$ cat config.mk
export PLATFORM = ihp-sg13g2
export DESIGN_NAME = wb_host_seq
export DESIGN_NICKNAME = d
export VERILOG_FILES = /design/src/rtl/wb_host_seq.sv
export SDC_FILE = /design/constraint.sdc
export NUM_CORES = 1
export LEC_CHECK = 0
export BUFFER_PORTS_ARGS = -buffer_cell sg13g2_buf_2
export CORE_AREA = 24 24 182 146
export DETAILED_ROUTE_END_ITERATION = 10
export DIE_AREA = 0 0 206 170
export MAX_ROUTING_LAYER = Metal4
export PLACE_DENSITY = 0.78
export SLEW_MARGIN = 20
export SYNTH_ARGS = -nofsm -noshare
export SYNTH_HDL_FRONTEND = slang
export SYNTH_SLANG_ARGS = --single-unit
$ cat constraint.sdc
create_clock -name wb_clk_i -period 1.4 [get_ports wb_clk_i]
set_clock_uncertainty 0.05 [all_clocks]
set_input_delay 0.28 -clock wb_clk_i [delete_from_list [all_inputs] [get_ports wb_clk_i]]
set_output_delay 0.28 -clock wb_clk_i [all_outputs]
set_load 0.1 [all_outputs]
$ cat src/rtl/wb_host_seq.sv
// Single-outstanding Wishbone classic initiator: valid/ready commands in, one response out.
// Optional bus timeout/abort is enabled by defining WB_HOST_TIMEOUT_EN.
module wb_host_seq #(
  parameter int unsigned TIMEOUT_CYCLES = 64,
  parameter int unsigned TXN_CNT_W      = 16
) (
  input  logic                 wb_clk_i,
  input  logic                 wb_rst_ni,
  input  logic                 cmd_valid_i,
  output logic                 cmd_ready_o,
  input  logic                 cmd_we_i,
  input  logic [31:0]          cmd_adr_i,
  input  logic [31:0]          cmd_dat_i,
  input  logic [3:0]           cmd_sel_i,
  output logic                 rsp_valid_o,
  input  logic                 rsp_ready_i,
  output logic [31:0]          rsp_dat_o,
  output logic                 rsp_err_o,
  output logic                 wbm_cyc_o,
  output logic                 wbm_stb_o,
  output logic                 wbm_we_o,
  output logic [3:0]           wbm_sel_o,
  output logic [31:0]          wbm_adr_o,
  output logic [31:0]          wbm_dat_o,
  input  logic [31:0]          wbm_dat_i,
  input  logic                 wbm_ack_i,
  output logic                 busy_o,
  output logic [TXN_CNT_W-1:0] txn_cnt_o
);

  typedef enum logic [1:0] {StIdle, StBus, StResp} state_e;

  localparam logic [TXN_CNT_W-1:0] TxnOne = {{(TXN_CNT_W-1){1'b0}}, 1'b1};

  state_e                 state_q;
  logic                   cyc_q;
  logic                   we_q;
  logic [31:0]            adr_q;
  logic [31:0]            dat_q;
  logic [3:0]             sel_q;
  logic                   rsp_valid_q;
  logic [31:0]            rsp_dat_q;
  logic                   busy_q;
  logic [TXN_CNT_W-1:0]   txn_q;

`ifdef WB_HOST_TIMEOUT_EN
  localparam logic [15:0] ToLast = 16'(TIMEOUT_CYCLES - 1);
  logic [15:0] to_cnt_q;
  logic        rsp_err_q;
`endif

  always_ff @(posedge wb_clk_i or negedge wb_rst_ni) begin
    if (!wb_rst_ni) begin
      state_q     <= StIdle;
      cyc_q       <= 1'b0;
      we_q        <= 1'b0;
      adr_q       <= '0;
      dat_q       <= '0;
      sel_q       <= '0;
      rsp_valid_q <= 1'b0;
      rsp_dat_q   <= '0;
      busy_q      <= 1'b0;
      txn_q       <= '0;
`ifdef WB_HOST_TIMEOUT_EN
      to_cnt_q    <= '0;
      rsp_err_q   <= 1'b0;
`endif
    end else begin
      unique case (state_q)
        StIdle: begin
          if (cmd_valid_i) begin
            we_q     <= cmd_we_i;
            adr_q    <= cmd_adr_i;
            dat_q    <= cmd_dat_i;
            sel_q    <= cmd_sel_i;
            cyc_q    <= 1'b1;
            busy_q   <= 1'b1;
            state_q  <= StBus;
`ifdef WB_HOST_TIMEOUT_EN
            to_cnt_q <= '0;
`endif
          end
        end
        StBus: begin
          // Ack takes priority over timeout expiry on the same edge.
          if (wbm_ack_i) begin
            cyc_q       <= 1'b0;
            rsp_valid_q <= 1'b1;
            rsp_dat_q   <= we_q ? 32'h0 : wbm_dat_i;
            txn_q       <= txn_q + TxnOne;
            state_q     <= StResp;
`ifdef WB_HOST_TIMEOUT_EN
            rsp_err_q   <= 1'b0;
          end else if (to_cnt_q == ToLast) begin
            cyc_q       <= 1'b0;
            rsp_valid_q <= 1'b1;
            rsp_dat_q   <= 32'h0;
            rsp_err_q   <= 1'b1;
            txn_q       <= txn_q + TxnOne;
            state_q     <= StResp;
          end else begin
            to_cnt_q    <= to_cnt_q + 16'd1;
`endif
          end
        end
        StResp: begin
          if (rsp_ready_i) begin
            rsp_valid_q <= 1'b0;
            busy_q      <= 1'b0;
            state_q     <= StIdle;
          end
        end
        default: state_q <= StIdle;
      endcase
    end
  end

  assign cmd_ready_o = (state_q == StIdle);
  assign wbm_cyc_o   = cyc_q;
  assign wbm_stb_o   = cyc_q;
  assign wbm_we_o    = we_q;
  assign wbm_adr_o   = adr_q;
  assign wbm_dat_o   = dat_q;
  assign wbm_sel_o   = sel_q;
  assign rsp_valid_o = rsp_valid_q;
  assign rsp_dat_o   = rsp_dat_q;
  assign busy_o      = busy_q;
  assign txn_cnt_o   = txn_q;
`ifdef WB_HOST_TIMEOUT_EN
  assign rsp_err_o   = rsp_err_q;
`else
  assign rsp_err_o   = 1'b0;
`endif

endmodule

== After elaboration in Yosys (flattened, before gate mapping) ==
Cells that the tools add are included.

* Bits in latches: 0
* Memories: 0
* Memory bits (read-only): 0
* Input port bits: 106
* Output and inout port bits: 123
* Flip-flop bits (word level): 122
* Word-level logic and storage cells: 38
* Memory bits (writable): 0

* Mux-type cells: 12
* Bitwise gates (word level): 0
* Magnitude comparators: 0
* Eq/ne operators: 5
* Multiply operators: 0
* Shift operators: 0
* Add/subtract/negate cells: 1
* Reduce and logical (&&, ||, !) cells: 10
* Divide/modulo/power cells: 0

{| class="wikitable"
|+ Operators with widths
! operator !! number
|-
| $mux 32 || 1
|-
| $add 16x1->16 const B || 1
|-
| $reduce_and 3->1 || 4
|-
| $mux 2 || 3
|-
| $ne 2x2->1 const B || 3
|-
| $pmux 1 s2 || 3
|-
| $pmux 2 s3 || 1
|-
| $reduce_bool 2->1 || 3
|-
| $mux 1 || 4
|-
| $reduce_and 2->1 || 2
|-
| $eq 2x1->1 const B || 1
|-
| $eq 2x2->1 const B || 1
|-
| $logic_not 2->1 || 1
|}

== Depth between registers and ports, before layout ==
Gate-level depths: netlist of the first run.

* Depth after elaboration: 3
* Mapped depth: 5
* Gate-level depth less buffers: 4

== Worst setup path before layout of the first run ==
No wires, ideal clock.

* Path type: register to register
* From: reg txn_q[2], in the netlist txn_cnt_o[2]
* To: reg txn_q[11], in the netlist txn_cnt_o[11]
* Period minus slack after synthesis: 1439 ps
* Library setup time: 138 ps
* Slack: -39 ps
* Arrival: 1252 ps
* Buffers on the path: 0
* Stages on the path, launching flop included: 5
* Data required time: 1212 ps
* Path through: dfrbpq_1 > nand3_1 > nor4_2 > nand4_1 > xnor2_1

* Word-level cells in the longest chain between the ends: 1

{| class="wikitable"
|+ RTL lines
! item !! RTL line !! text
|-
| from (decl) || 44 || <nowiki>logic [TXN_CNT_W-1:0] txn_q;</nowiki>
|-
| from (signal assigned) || 90 || <nowiki>txn_q <= txn_q + TxnOne;</nowiki>
|-
| $add 16x1->16 || 90 ||
|}

No other way between the ends.
A chain may end at the register's enable or synchronous reset.

== Worst setup path after layout of the first run ==
* From: reg state_q[0]
* To: out cmd_ready_o

* Word-level cells in the longest chain between the ends: 1

{| class="wikitable"
|+ RTL lines
! item !! RTL line !! text
|-
| from (decl) || 35 || <nowiki>state_e state_q;</nowiki>
|-
| from (signal assigned) || 54 || <nowiki>state_q <= StIdle;</nowiki>
|-
| from (signal assigned) || 78 || <nowiki>state_q <= StBus;</nowiki>
|-
| from (signal assigned) || 91 || <nowiki>state_q <= StResp;</nowiki>
|-
| $logic_not 2->1 || 118 || <nowiki>assign cmd_ready_o = (state_q == StIdle);</nowiki>
|-
| to (decl) || 10 || <nowiki>output logic cmd_ready_o,</nowiki>
|}

No other way between the ends.

==> results of run 1 <==
-- power by group through the flow --
stage	registers (uW)	logic, uW	clock network (uW)
final	7390	8550	4710
after global routing	7530	8870	4940
after CTS	7410	8610	4760
after detailed placement	7400	8610	0
after global placement	7370	8500	0
after floorplan	12400	1630	0
-- state kept, by name, summed over array words and instances (netlist names) --
register and cells:
state_q 2, rsp_dat_o 32, wbm_adr_o 32, busy_o 1, wbm_cyc_o 1, wbm_sel_o 4, rsp_valid_o 1, wbm_dat_o 32
txn_cnt_o 16, wbm_we_o 1
-- worst max path at each step --
stage | start | endpoint | slack [ps] | cells after the start
2_1_floorplan | txn_cnt_o[6] | txn_cnt_o[11] | 60 | 4
3_5_place_dp | wbm_ack_i | rsp_dat_o[7] | -20 | 8
4_1_cts | state_q[0] | cmd_ready_o | 50 | 3
5_1_grt | state_q[0] | cmd_ready_o | 0.8 | 3
6_report | state_q[0] | cmd_ready_o | 80 | 3
3_3_place_gp | wbm_ack_i | txn_cnt_o[11] | 110 | 5
-- final cells by class --
class / count / area [um^2]
Sequential cell: 122 / 5990
Fill cell: 818 / 5720
Multi-Input combinational cell: 219 / 2670
Timing Repair Buffer: 286 / 2550
Clock buffer: 52 / 1530
Clock inverter: 6 / 32.7
Inverter: 3 / 16.3
Tie cell: 1 / 7.26
-- logic make-up (layout without fill, tap and decap cells) --
kind of cell,count (synthesis),count (layout),share of synthesized area
buffers and inverters,24,347,0.0207
multiplexers,69,69,0.142
flip-flops,122,122,0.677
other,1,1,0.000822
AO/OA/AOI/OAI,39,39,0.0405
AND/OR/NAND/NOR,95,95,0.0934
XOR/XNOR,16,16,0.0263
-- worst reg2reg max path, delay by kind of cell (launching register included) --
family          cells  stage delay (ps)
buf+inv             4              600
flops               1              220
simple gates        1              200
compound gates      1              120
-- per-layer routing --
metal / share of wire / GRT usage / up-vias
Metal2: 0.54 / 0.203 / 1723
Metal3: 0.45 / 0.137 / 31
Metal4: 0.011 / 0 / 0
Metal1: - / - / 1989
Metal5: 0 / - / -
-- stage by stage --
stage          TNS, ps  power, uW
2_1_floorplan        0      14000
3_3_place_gp         0      15900
3_5_place_dp     -32.3      16000
4_1_cts              0      20800
5_1_grt              0      21300
6_report             0      20700
-- cells in the final DEF (no fill, tap or decap), types with 2 or more instances in the layout --
cell / Yosys / layout
buf_1: 13 / 53
buf_16: 0 / 16
buf_2: 8 / 232
buf_8: 0 / 36
dfrbpq_1: 122 / 117
dfrbpq_2: 0 / 5
inv_1: 3 / 9
mux2_1: 69 / 69
nand2_1: 38 / 38
nand2b_1: 36 / 36
nand3_1: 5 / 5
nand4_1: 4 / 4
nor2_1: 4 / 4
nor2b_1: 2 / 2
nor4_2: 2 / 2
o21ai_1: 37 / 37
xnor2_1: 12 / 12
xor2_1: 4 / 4
==> key figures, run 1 <==
Run status
  • Outcome: finished, violations left
  • Failing checks: fanout limit

Die
  • Die Y: roughly 170 um
  • Core area: about 19000 um^2
  • Top-level port count: ~230
  • Die width: ~210 um
  • Die area: ~35000 um^2
  • # Taps: 0
  • Initial core utilization: 0.477
  • Cell Rows: 31

Setup path
  • R2r startpoint: state_q[0]
  • Worst Path Max Fanout: 5
  • Crit path capture type: output port
  • WP data arrival: between 900 and 1000 ps
  • Worst path max stage delay: 230 ps
  • Worst path buffer plus inverter count: 2
  • R2R depth: 6
  • Kind of critical path: reg -> out
  • CP Cell Sequence: buf_1 > nor2_1 > buf_2
  • R2R Path End: rsp_dat_o[8]
  • Required time of the critical path: around 1100 ps
  • Worst setup SP type: register
  • CP delay by family, top: buffers and inverters
  • Worst reg2reg setup slack: roughly 90 ps
  • CP max-delay cell: buf_2

Timing
  • Hold slack: roughly 43 ps
  • # setup viols final: 0
  • Number of hold violations in the final report: 0
  • Fmax: 0.757 GHz
  • Max-slew headroom: 0.880
  • Worst Setup Slack, final: 78.8 ps
  • Slew Limit Fails: 0
  • RSZ-0062 raised after global routing: false
  • Fin crit period: around 1300 ps
  • Worst-margin pin slew: between 300 and 400 ps
  • Max-fanout violation count: 1
  • Fin crit share: 0.944

Global routing
  • Initial antenna violation count: 0
  • GRT Overall Usage: 0.116
  • Grt ovf: 0
  • Vias in the first global route: ~4300
  • Largest net degree at the start of global routing: 17
  • First-pass GRT wire length: 32200 um

Worst hold path
  • Min-delay worst type: in -> reg
  • Worst Hold Launch: rsp_ready_i
  • Worst hold endpoint: state_q[1]
  • Hold Path Cell Cnt: 2

Placement
  • Hpwl dp: about 18000 um
  • Port bufs: ~230
  • Post-Place Worst Slack: -17.2 ps
  • Placed cell area: around 11000 um^2
  • RD Place Congestion: approximately 0.73
  • DP Cell Count: ~630

Yosys
  • Distinct cell type count of the synthesized netlist: 22
  • Synth top area cells: dfrbpq_1, mux2_1, o21ai_1, nand2b_1, nand2_1
  • Most frequent cell after synthesis: dfrbpq_1
  • FF+latch count, synth: between 100 and 150
  • Mapped Avg Cell Area: 24.1 um^2
  • Synth Instances: approximately 370
  • Synth top cells by count: dfrbpq_1, mux2_1, nand2_1, o21ai_1, nand2b_1
  • Net Count, Synth: 472
  • Primary FF master, synth: dfrbpq_1
  • Synth Cell Area: about 8800 um^2
  • Seq/Total Area, Yosys: 0.677
  • Ys Warns: 1
  • Area leader, netlist: dfrbpq_1
  • Post-synth top area share: 0.677

Clocking
  • Clock tree sinks: roughly 120
  • Clock buffer depth: 3
  • Postcts setup bufs: 0
  • H-tree depth: 5
  • # resized after CTS: 0
  • Root Buffer: buf_8
  • CTS tree: done
  • Worst-Skew Late Latency: about 360 ps
  • CTS Buf Count: 49
  • Clock-pin transition on the worst setup and hold timing paths: 20 ps
  • Hold-fix buffers, CTS: 0

Route
  • Routed len/inst: 32.0 um
  • DRT Pass-1 Iters: 4
  • DRT iter0 DRCs: 192
  • Vias per cell: around 5.4
  • Via count: between 3000 and 4000
  • DR WL Metal4: 246 um
  • DRC: 0
  • Drt total wl: 22100 um
  • Metal2 wire length: 11900 um
  • DR WL Metal3: around 10000 um
  • ANT nets after route: 0

Power and ir drop
  • Int Power: between 10000 and 15000 uW
  • PD cells: approximately 1600 nW/um^2
  • Switching Power: about 8400 uW
  • Leakage Power: 0.477 uW
  • Peak VDD IR: about 21 mV
  • Clock share of power: 0.228
  • Seq pwr share: 0.358
  • Sw frac: 0.407
  • Logic pwr share: 0.414

Cells and area
  • Antenna Cells: 0
  • Post-Layout Cell Count: 689
  • Design area: 12800 um^2
  • Nets: ~790
  • Layout area overhead: 44.8%
  • Util after Layout: 0.691
  • Share of layout cells above drive strength 1: 0.424

Flow run
  • Max-cap violations: 0
No activity file was read; power rests on OpenSTA's default activity.
==> run 2, diff against run 1 <==
--- a/config.mk
+++ b/config.mk
@@ -7,6 +7,8 @@
 export LEC_CHECK = 0
 export BUFFER_PORTS_ARGS = -buffer_cell sg13g2_buf_2
 export CORE_AREA = 24 24 182 146
+export CTS_CLUSTER_DIAMETER = 80
+export CTS_CLUSTER_SIZE = 5
 export DETAILED_ROUTE_END_ITERATION = 10
 export DIE_AREA = 0 0 206 170
 export MAX_ROUTING_LAYER = Metal4
==> constraint.sdc (replaced) <==
create_clock -name wb_clk_i -period 1.4 [get_ports wb_clk_i]
set_clock_uncertainty 0.05 [all_clocks]
set_input_delay 0.28 -clock wb_clk_i [delete_from_list [all_inputs] [get_ports wb_clk_i]]
set_output_delay 0.28 -clock wb_clk_i [all_outputs]
set_load 0.02 [all_outputs]
==> run 2 against run 1 <==
The flow still finishes with violations (fanout limit). Die area unchanged. Count of clock-buffer cells in the layout decreased by 3. Core utilization increased by 0.15 points. Design area increased by 0.21%. Global-route usage increased by 0.15 points. Sequential share of layout area decreased by 0.17 points. Critical path type is now reg -> reg. Highest routed layer unchanged.
==> key figures, run 2 (synthesis results as in run 1) <==
Cells and area
  • Nets: 787 (was 788)
  • Share of layout cells above drive strength 1: 0.428 (was 0.424)
  • Commonest non-fill, non-tap cell in the layout: buf_2 (unchanged)
  • Antenna Cells: 0 (unchanged)
  • Most frequent cells in the layout: buf_2, dfrbpq_1, mux2_1 (unchanged)
  • Layout area overhead: 45.1% (was 44.8%)

Worst hold path
  • Min-delay worst type: in -> reg (unchanged)

Setup path
  • CP Cell Sequence: nand2b_1 > nor2_1 > buf_8 > buf_2 > buf_1 > mux2_1 (was buf_1 > nor2_1 > buf_2)
  • CP max-delay cell: dfrbpq_1 (was buf_2)
  • WP data arrival: 1450 ps (was 990 ps)
  • Required time of the critical path: 1590 ps (was 1070 ps)
  • Worst setup SP type: register (unchanged)
  • Kind of critical path: reg -> reg (was reg -> out)
  • Worst path buffer plus inverter count: 3 (was 2)
  • Crit path capture type: register (was output port)
  • CP delay by family, top: buffers and inverters (unchanged)
  • Worst path max stage delay: 240 ps (was 230 ps)
  • Worst Path Max Fanout: 8 (was 5)

Placement
  • RD Place Congestion: 0.749 (was 0.730)
  • Port bufs: 227 (unchanged)
  • Hpwl dp: 17700 um (about the same)

Run status
  • Outcome: finished, violations left (unchanged)
  • Failing checks: fanout limit (unchanged)

Timing
  • Worst-margin pin slew: 271 ps (was 302 ps)
  • Number of hold violations in the final report: 0 (unchanged)
  • Slew Limit Fails: 0 (unchanged)
  • TNS Setup: 0 ps (unchanged)
  • Max-slew headroom: 0.892 (was 0.880)
  • Fin crit share: 0.905 (was 0.944)
  • RSZ-0062 raised after global routing: false (unchanged)
  • Fin crit period: 1270 ps (was 1320 ps)
  • # setup viols final: 0 (unchanged)
  • Fmax: 0.789 GHz (was 0.757 GHz)
  • Max-fanout violation count: 1 (unchanged)

Power and ir drop
  • Total Power: 16300 uW (was 20700 uW)
  • Leakage Power: 0.478 uW (was 0.477 uW)
  • PD cells: 1270 nW/um^2 (was 1610 nW/um^2)
  • Peak VDD IR: 12.4 mV (was 20.7 mV)

Die
  • Cell Rows: 31 (unchanged)
  • Initial core utilization: 0.477 (unchanged)
  • # Taps: 0 (unchanged)
  • Die width: 206 um (unchanged)
  • Die area: 35000 um^2 (unchanged)
  • Die Y: 170 um (unchanged)
  • Top-level port count: 229 (unchanged)
  • Core area: 18500 um^2 (unchanged)

Global routing
  • Vias in the first global route: 4177 (was 4295)
  • GRT Overall Usage: 0.117 (was 0.116)
  • Initial antenna violation count: 0 (unchanged)
  • Grt ovf: 0 (unchanged)
  • First-pass GRT wire length: 32500 um (was 32200 um)
  • Largest net degree at the start of global routing: 17 (unchanged)

Clocking
  • Clock buffer depth: 3 (unchanged)
  • # resized after CTS: 0 (unchanged)
  • Clock-pin transition on the worst setup and hold timing paths: 20 ps (about the same)
  • H-tree depth: 5 (unchanged)
  • Root Buffer: buf_8 (unchanged)
  • Worst-Skew Late Latency: 360 ps (about the same)
  • CTS tree: done (unchanged)
  • CTS Buf Count: 49 (unchanged)
  • Clock tree sinks: 122 (unchanged)

Route
  • DR WL Metal3: 10000 um (was 9920 um)
  • Metal2 wire length: 11900 um (about the same)
  • DR WL Metal4: 236 um (was 246 um)
  • DRT iter0 DRCs: 233 (was 192)
  • Drt total wl: 22200 um (was 22100 um)
  • Vias per cell: 5.46 (was 5.43)
  • ANT nets after route: 0 (unchanged)
  • DRT Pass-1 Iters: 4 (unchanged)
  • Via count: 3737 (was 3743)
  • Routed len/inst: 32.4 um (was 32.0 um)
  • Top layer in use: Metal4 (unchanged)
  • DRC: 0 (unchanged)

Flow run
  • Max-cap violations: 0 (unchanged)
==> run 2: changes by cell type in the layout (fill, tap and decap cells not counted), sizes merged <==
cell,delta
buf,-4
==> run 2: cell type report <==
class / count / area [um^2]
Multi-Input combinational cell: 219 / 2670
Timing Repair Buffer: 285 / 2610
Clock buffer: 49 / 1500
Inverter: 3 / 16.3
Sequential cell: 122 / 5980
Tie cell: 1 / 7.26
Clock inverter: 6 / 32.7
Fill cell: 807 / 5690
==> run 2: path summary, 6_finish.rpt <==
kind | start | endpoint | slack [ps] | depth (start not counted)
worst max-delay path | state_q[0] | wbm_adr_o[0] | 130 | 6
max in group asynchronous | wb_rst_ni | txn_cnt_o[3] | 680 | 3
worst max register to register | state_q[0] | wbm_adr_o[0] | 130 | 6
worst min register to register | rsp_dat_o[29] | rsp_dat_o[29] | 230 | 2
worst min-delay path | rsp_ready_i | state_q[1] | 30 | 2
min in group asynchronous | wb_rst_ni | wbm_adr_o[19] | 210 | 2
==> run 2: stage by stage <==
step           std cells  hold WS, ps  utilization  instance area, um^2  worst slack (ps)
2_1_floorplan        366          251            -                 8830               272
3_3_place_gp         628          221        0.608                11300              99.1
3_5_place_dp         628          226        0.608                11300              52.5
4_1_cts              683         13.9        0.691                12800              88.6
5_1_grt              685         9.31        0.693                12800              13.8
6_report             685         34.7        0.693                12800               133
==> run 2: where the power goes <==
| group | internal (uW) | switching, uW | total, uW |
|---|---|---|---|
| clock | 3390 | 1310 | 4710 |
| sequential | 6820 | 574 | 7390 |
| combinational | 2030 | 2210 | 4240 |
| total | 12200 | 4100 | 16300 |
==> run 2: what timing repair did <==
action / in CTS / in global routing
setup buffers: 0 / 2
hold buffers: 0 / 0
endpoints found under the setup margin: 0 / 14
==> run 2: routing by layer <==
layer	track usage	vias up
Metal1	-	1978
Metal2	0.207	1720
Metal3	0.138	39
Metal4	0	0
Metal5	-	-
==> run 3, diff against run 2 <==
--- a/config.mk
+++ b/config.mk
@@ -6,11 +6,12 @@
 export NUM_CORES = 1
 export LEC_CHECK = 0
 export BUFFER_PORTS_ARGS = -buffer_cell sg13g2_buf_2
-export CORE_AREA = 24 24 182 146
+export CAP_MARGIN = 15
+export CORE_AREA = 24 24 188 142
 export CTS_CLUSTER_DIAMETER = 80
 export CTS_CLUSTER_SIZE = 5
 export DETAILED_ROUTE_END_ITERATION = 10
-export DIE_AREA = 0 0 206 170
+export DIE_AREA = 0 0 212 166
 export MAX_ROUTING_LAYER = Metal4
 export PLACE_DENSITY = 0.78
 export SLEW_MARGIN = 20
==> run 3 against run 2 <==
The run still ends with fanout limit unresolved. Final cell count grew 0.15%. Combinational power is essentially flat. Die area grew 0.49%. First-iteration DRC count shrank 17%. Count of clock-buffer cells in the layout is the same. Sequential power is essentially flat. Critical path depth shrank 3. Routed wire length grew 0.95%. Largest cell class unchanged.
==> key figures, run 3 (synthesis results as in run 1) <==
Die
  • Die area: 35200 um^2 (was 35000 um^2)
  • Cell Rows: 30 (was 31)
  • Die width: 212 um (was 206 um)
  • Die Y: 166 um (was 170 um)
  • Initial core utilization: 0.476 (was 0.477)
  • Core area: 18600 um^2 (was 18500 um^2)
  • # Taps: 0 (unchanged)
  • Top-level port count: 229 (unchanged)

Setup path
  • Worst path buffer plus inverter count: 2 (was 3)
  • WP data arrival: 930 ps (was 1450 ps)
  • Worst Path Max Fanout: 5 (was 8)
  • Worst path max stage delay: 200 ps (was 240 ps)
  • CP max-delay cell: dfrbpq_1 (unchanged)
  • CP delay by family, top: buffers and inverters (unchanged)
  • CP Cell Sequence: buf_1 > nor2_1 > buf_2 (was nand2b_1 > nor2_1 > buf_8 > buf_2 > buf_1 > mux2_1)
  • Crit path capture type: output port (was register)
  • Kind of critical path: reg -> out (was reg -> reg)
  • Worst setup SP type: register (unchanged)
  • Required time of the critical path: 1070 ps (was 1590 ps)

Flow run
  • Max-cap violations: 0 (unchanged)

Timing
  • Max-slew headroom: 0.888 (was 0.892)
  • Number of hold violations in the final report: 0 (unchanged)
  • Fin crit share: 0.897 (was 0.905)
  • RSZ-0062 raised after global routing: false (unchanged)
  • Worst-margin pin slew: 280 ps (was 271 ps)
  • # setup viols final: 0 (unchanged)
  • Fin crit period: 1260 ps (was 1270 ps)
  • Fmax: 0.796 GHz (was 0.789 GHz)
  • TNS Setup: 0 ps (unchanged)
  • Slew Limit Fails: 0 (unchanged)
  • Max-fanout violation count: 1 (unchanged)

Power and ir drop
  • Logic pwr share: 0.260 (was 0.259)
  • Leakage Power: 0.480 uW (was 0.478 uW)
  • Sw frac: 0.250 (was 0.251)
  • Int Power: 12200 uW (about the same)
  • Peak VDD IR: 21.7 mV (was 12.4 mV)
  • Seq pwr share: 0.452 (was 0.453)
  • PD cells: 1270 nW/um^2 (about the same)
  • Clock share of power: 0.288 (about the same)
  • Switching Power: 4090 uW (was 4100 uW)

Clocking
  • Clock tree sinks: 122 (unchanged)
  • Clock buffer depth: 3 (unchanged)
  • Hold-fix buffers, CTS: 0 (unchanged)
  • CTS tree: done (unchanged)
  • H-tree depth: 5 (unchanged)
  • Worst-Skew Late Latency: 360 ps (about the same)
  • Clock-pin transition on the worst setup and hold timing paths: 20 ps (about the same)
  • Root Buffer: buf_8 (unchanged)
  • CTS Buf Count: 49 (unchanged)

Route
  • DRC: 0 (unchanged)
  • DR WL Metal3: 10700 um (was 10000 um)
  • Metal2 wire length: 11600 um (was 11900 um)
  • ANT nets after route: 0 (unchanged)
  • Drt total wl: 22400 um (was 22200 um)
  • DRT Pass-1 Iters: 4 (unchanged)
  • Routed len/inst: 32.7 um (was 32.4 um)
  • Vias per cell: 5.45 (was 5.46)
  • DR WL Metal4: 157 um (was 236 um)
  • Via count: 3736 (was 3737)
  • DRT iter0 DRCs: 194 (was 233)

Placement
  • Placed cell area: 11300 um^2 (about the same)
  • RD Place Congestion: 0.754 (was 0.749)
  • Hpwl dp: 18200 um (was 17700 um)
  • Port bufs: 227 (unchanged)

Global routing
  • Vias in the first global route: 4195 (was 4177)
  • GRT Overall Usage: 0.116 (was 0.117)
  • Largest net degree at the start of global routing: 17 (unchanged)
  • Grt ovf: 0 (unchanged)
  • First-pass GRT wire length: 32900 um (was 32500 um)
  • Initial antenna violation count: 0 (unchanged)

Worst hold path
  • Min-delay worst type: in -> reg (unchanged)

Cells and area
  • Antenna Cells: 0 (unchanged)
  • Commonest non-fill, non-tap cell in the layout: buf_2 (unchanged)
  • Layout area overhead: 45.1% (about the same)
  • Most frequent cells in the layout: buf_2, dfrbpq_1, mux2_1 (unchanged)
  • Design area: 12800 um^2 (about the same)
  • Share of layout cells above drive strength 1: 0.430 (was 0.428)
  • Nets: 788 (was 787)

Run status
  • Failing checks: fanout limit (unchanged)
  • Outcome: finished, violations left (unchanged)
-- run 3: metrics by stage --
step	worst slack, ps	utilization	hold WS (ps)	cells	power [uW]
after global routing	72.2	0.691	6.42	686	17000
after floorplan	272	-	251	366	9660
after CTS	77.8	0.690	5.34	684	16400
final	144	0.691	18.2	686	16300
after detailed placement	-25.0	0.607	224	629	11700
after global placement	59.0	0.606	222	628	11600
-- run 3: path summary, 6_finish.rpt --
kind	start	endpoint	slack [ps]	cells past startpoint
hold reg to reg	rsp_dat_o[6]	rsp_dat_o[6]	230	2
setup / recovery	state_q[0]	cmd_ready_o	140	3
hold / removal	rsp_ready_i	state_q[1]	20	2
max in group asynchronous	wb_rst_ni	rsp_dat_o[30]	640	4
setup reg to reg	state_q[0]	wbm_dat_o[28]	190	6
min in group asynchronous	wb_rst_ni	wbm_dat_o[23]	140	1
-- run 3: power groups by stage --
stage	Clock, uW	Combinational, uW	Sequential, uW
after floorplan	0	1520	8140
after global placement	0	4190	7370
after detailed placement	0	4270	7410
after CTS	4730	4300	7400
after global routing	4920	4550	7530
final	4700	4240	7380
-- run 3: final cells by class --
cell class              count  area [um^2]
fillers                   833         5740
tie cells                   1         7.26
flip-flops and latches    122         5980
multi-input cells         219         2670
inverters                   3         16.3
repair buffers            286         2620
clock inverters             6         32.7
clock buffers              49         1500
-- run 3: per-layer routing --
layer   part of all wire  track usage  vias to the layer above
Metal1                 -            -                     1975
Metal2              0.52        0.198                     1735
Metal3              0.48        0.143                       26
Metal4            0.0070     0.000737                        0
Metal5                 0            -                        -
-- run 3: timing repair --
action,in CTS,in global routing
endpoints found under the setup margin,0,5
setup buffers,0,2
hold endpoints to repair,0,0
gates resized for setup,0,0
-- run 3: worst reg2reg max path, stage by stage, from the launching register on --
cell	delay [ps]
dfrbpq_1	200
nand2b_1	120
nor2_1	140
buf_8	130
buf_2	150
buf_1	130
mux2_1	170
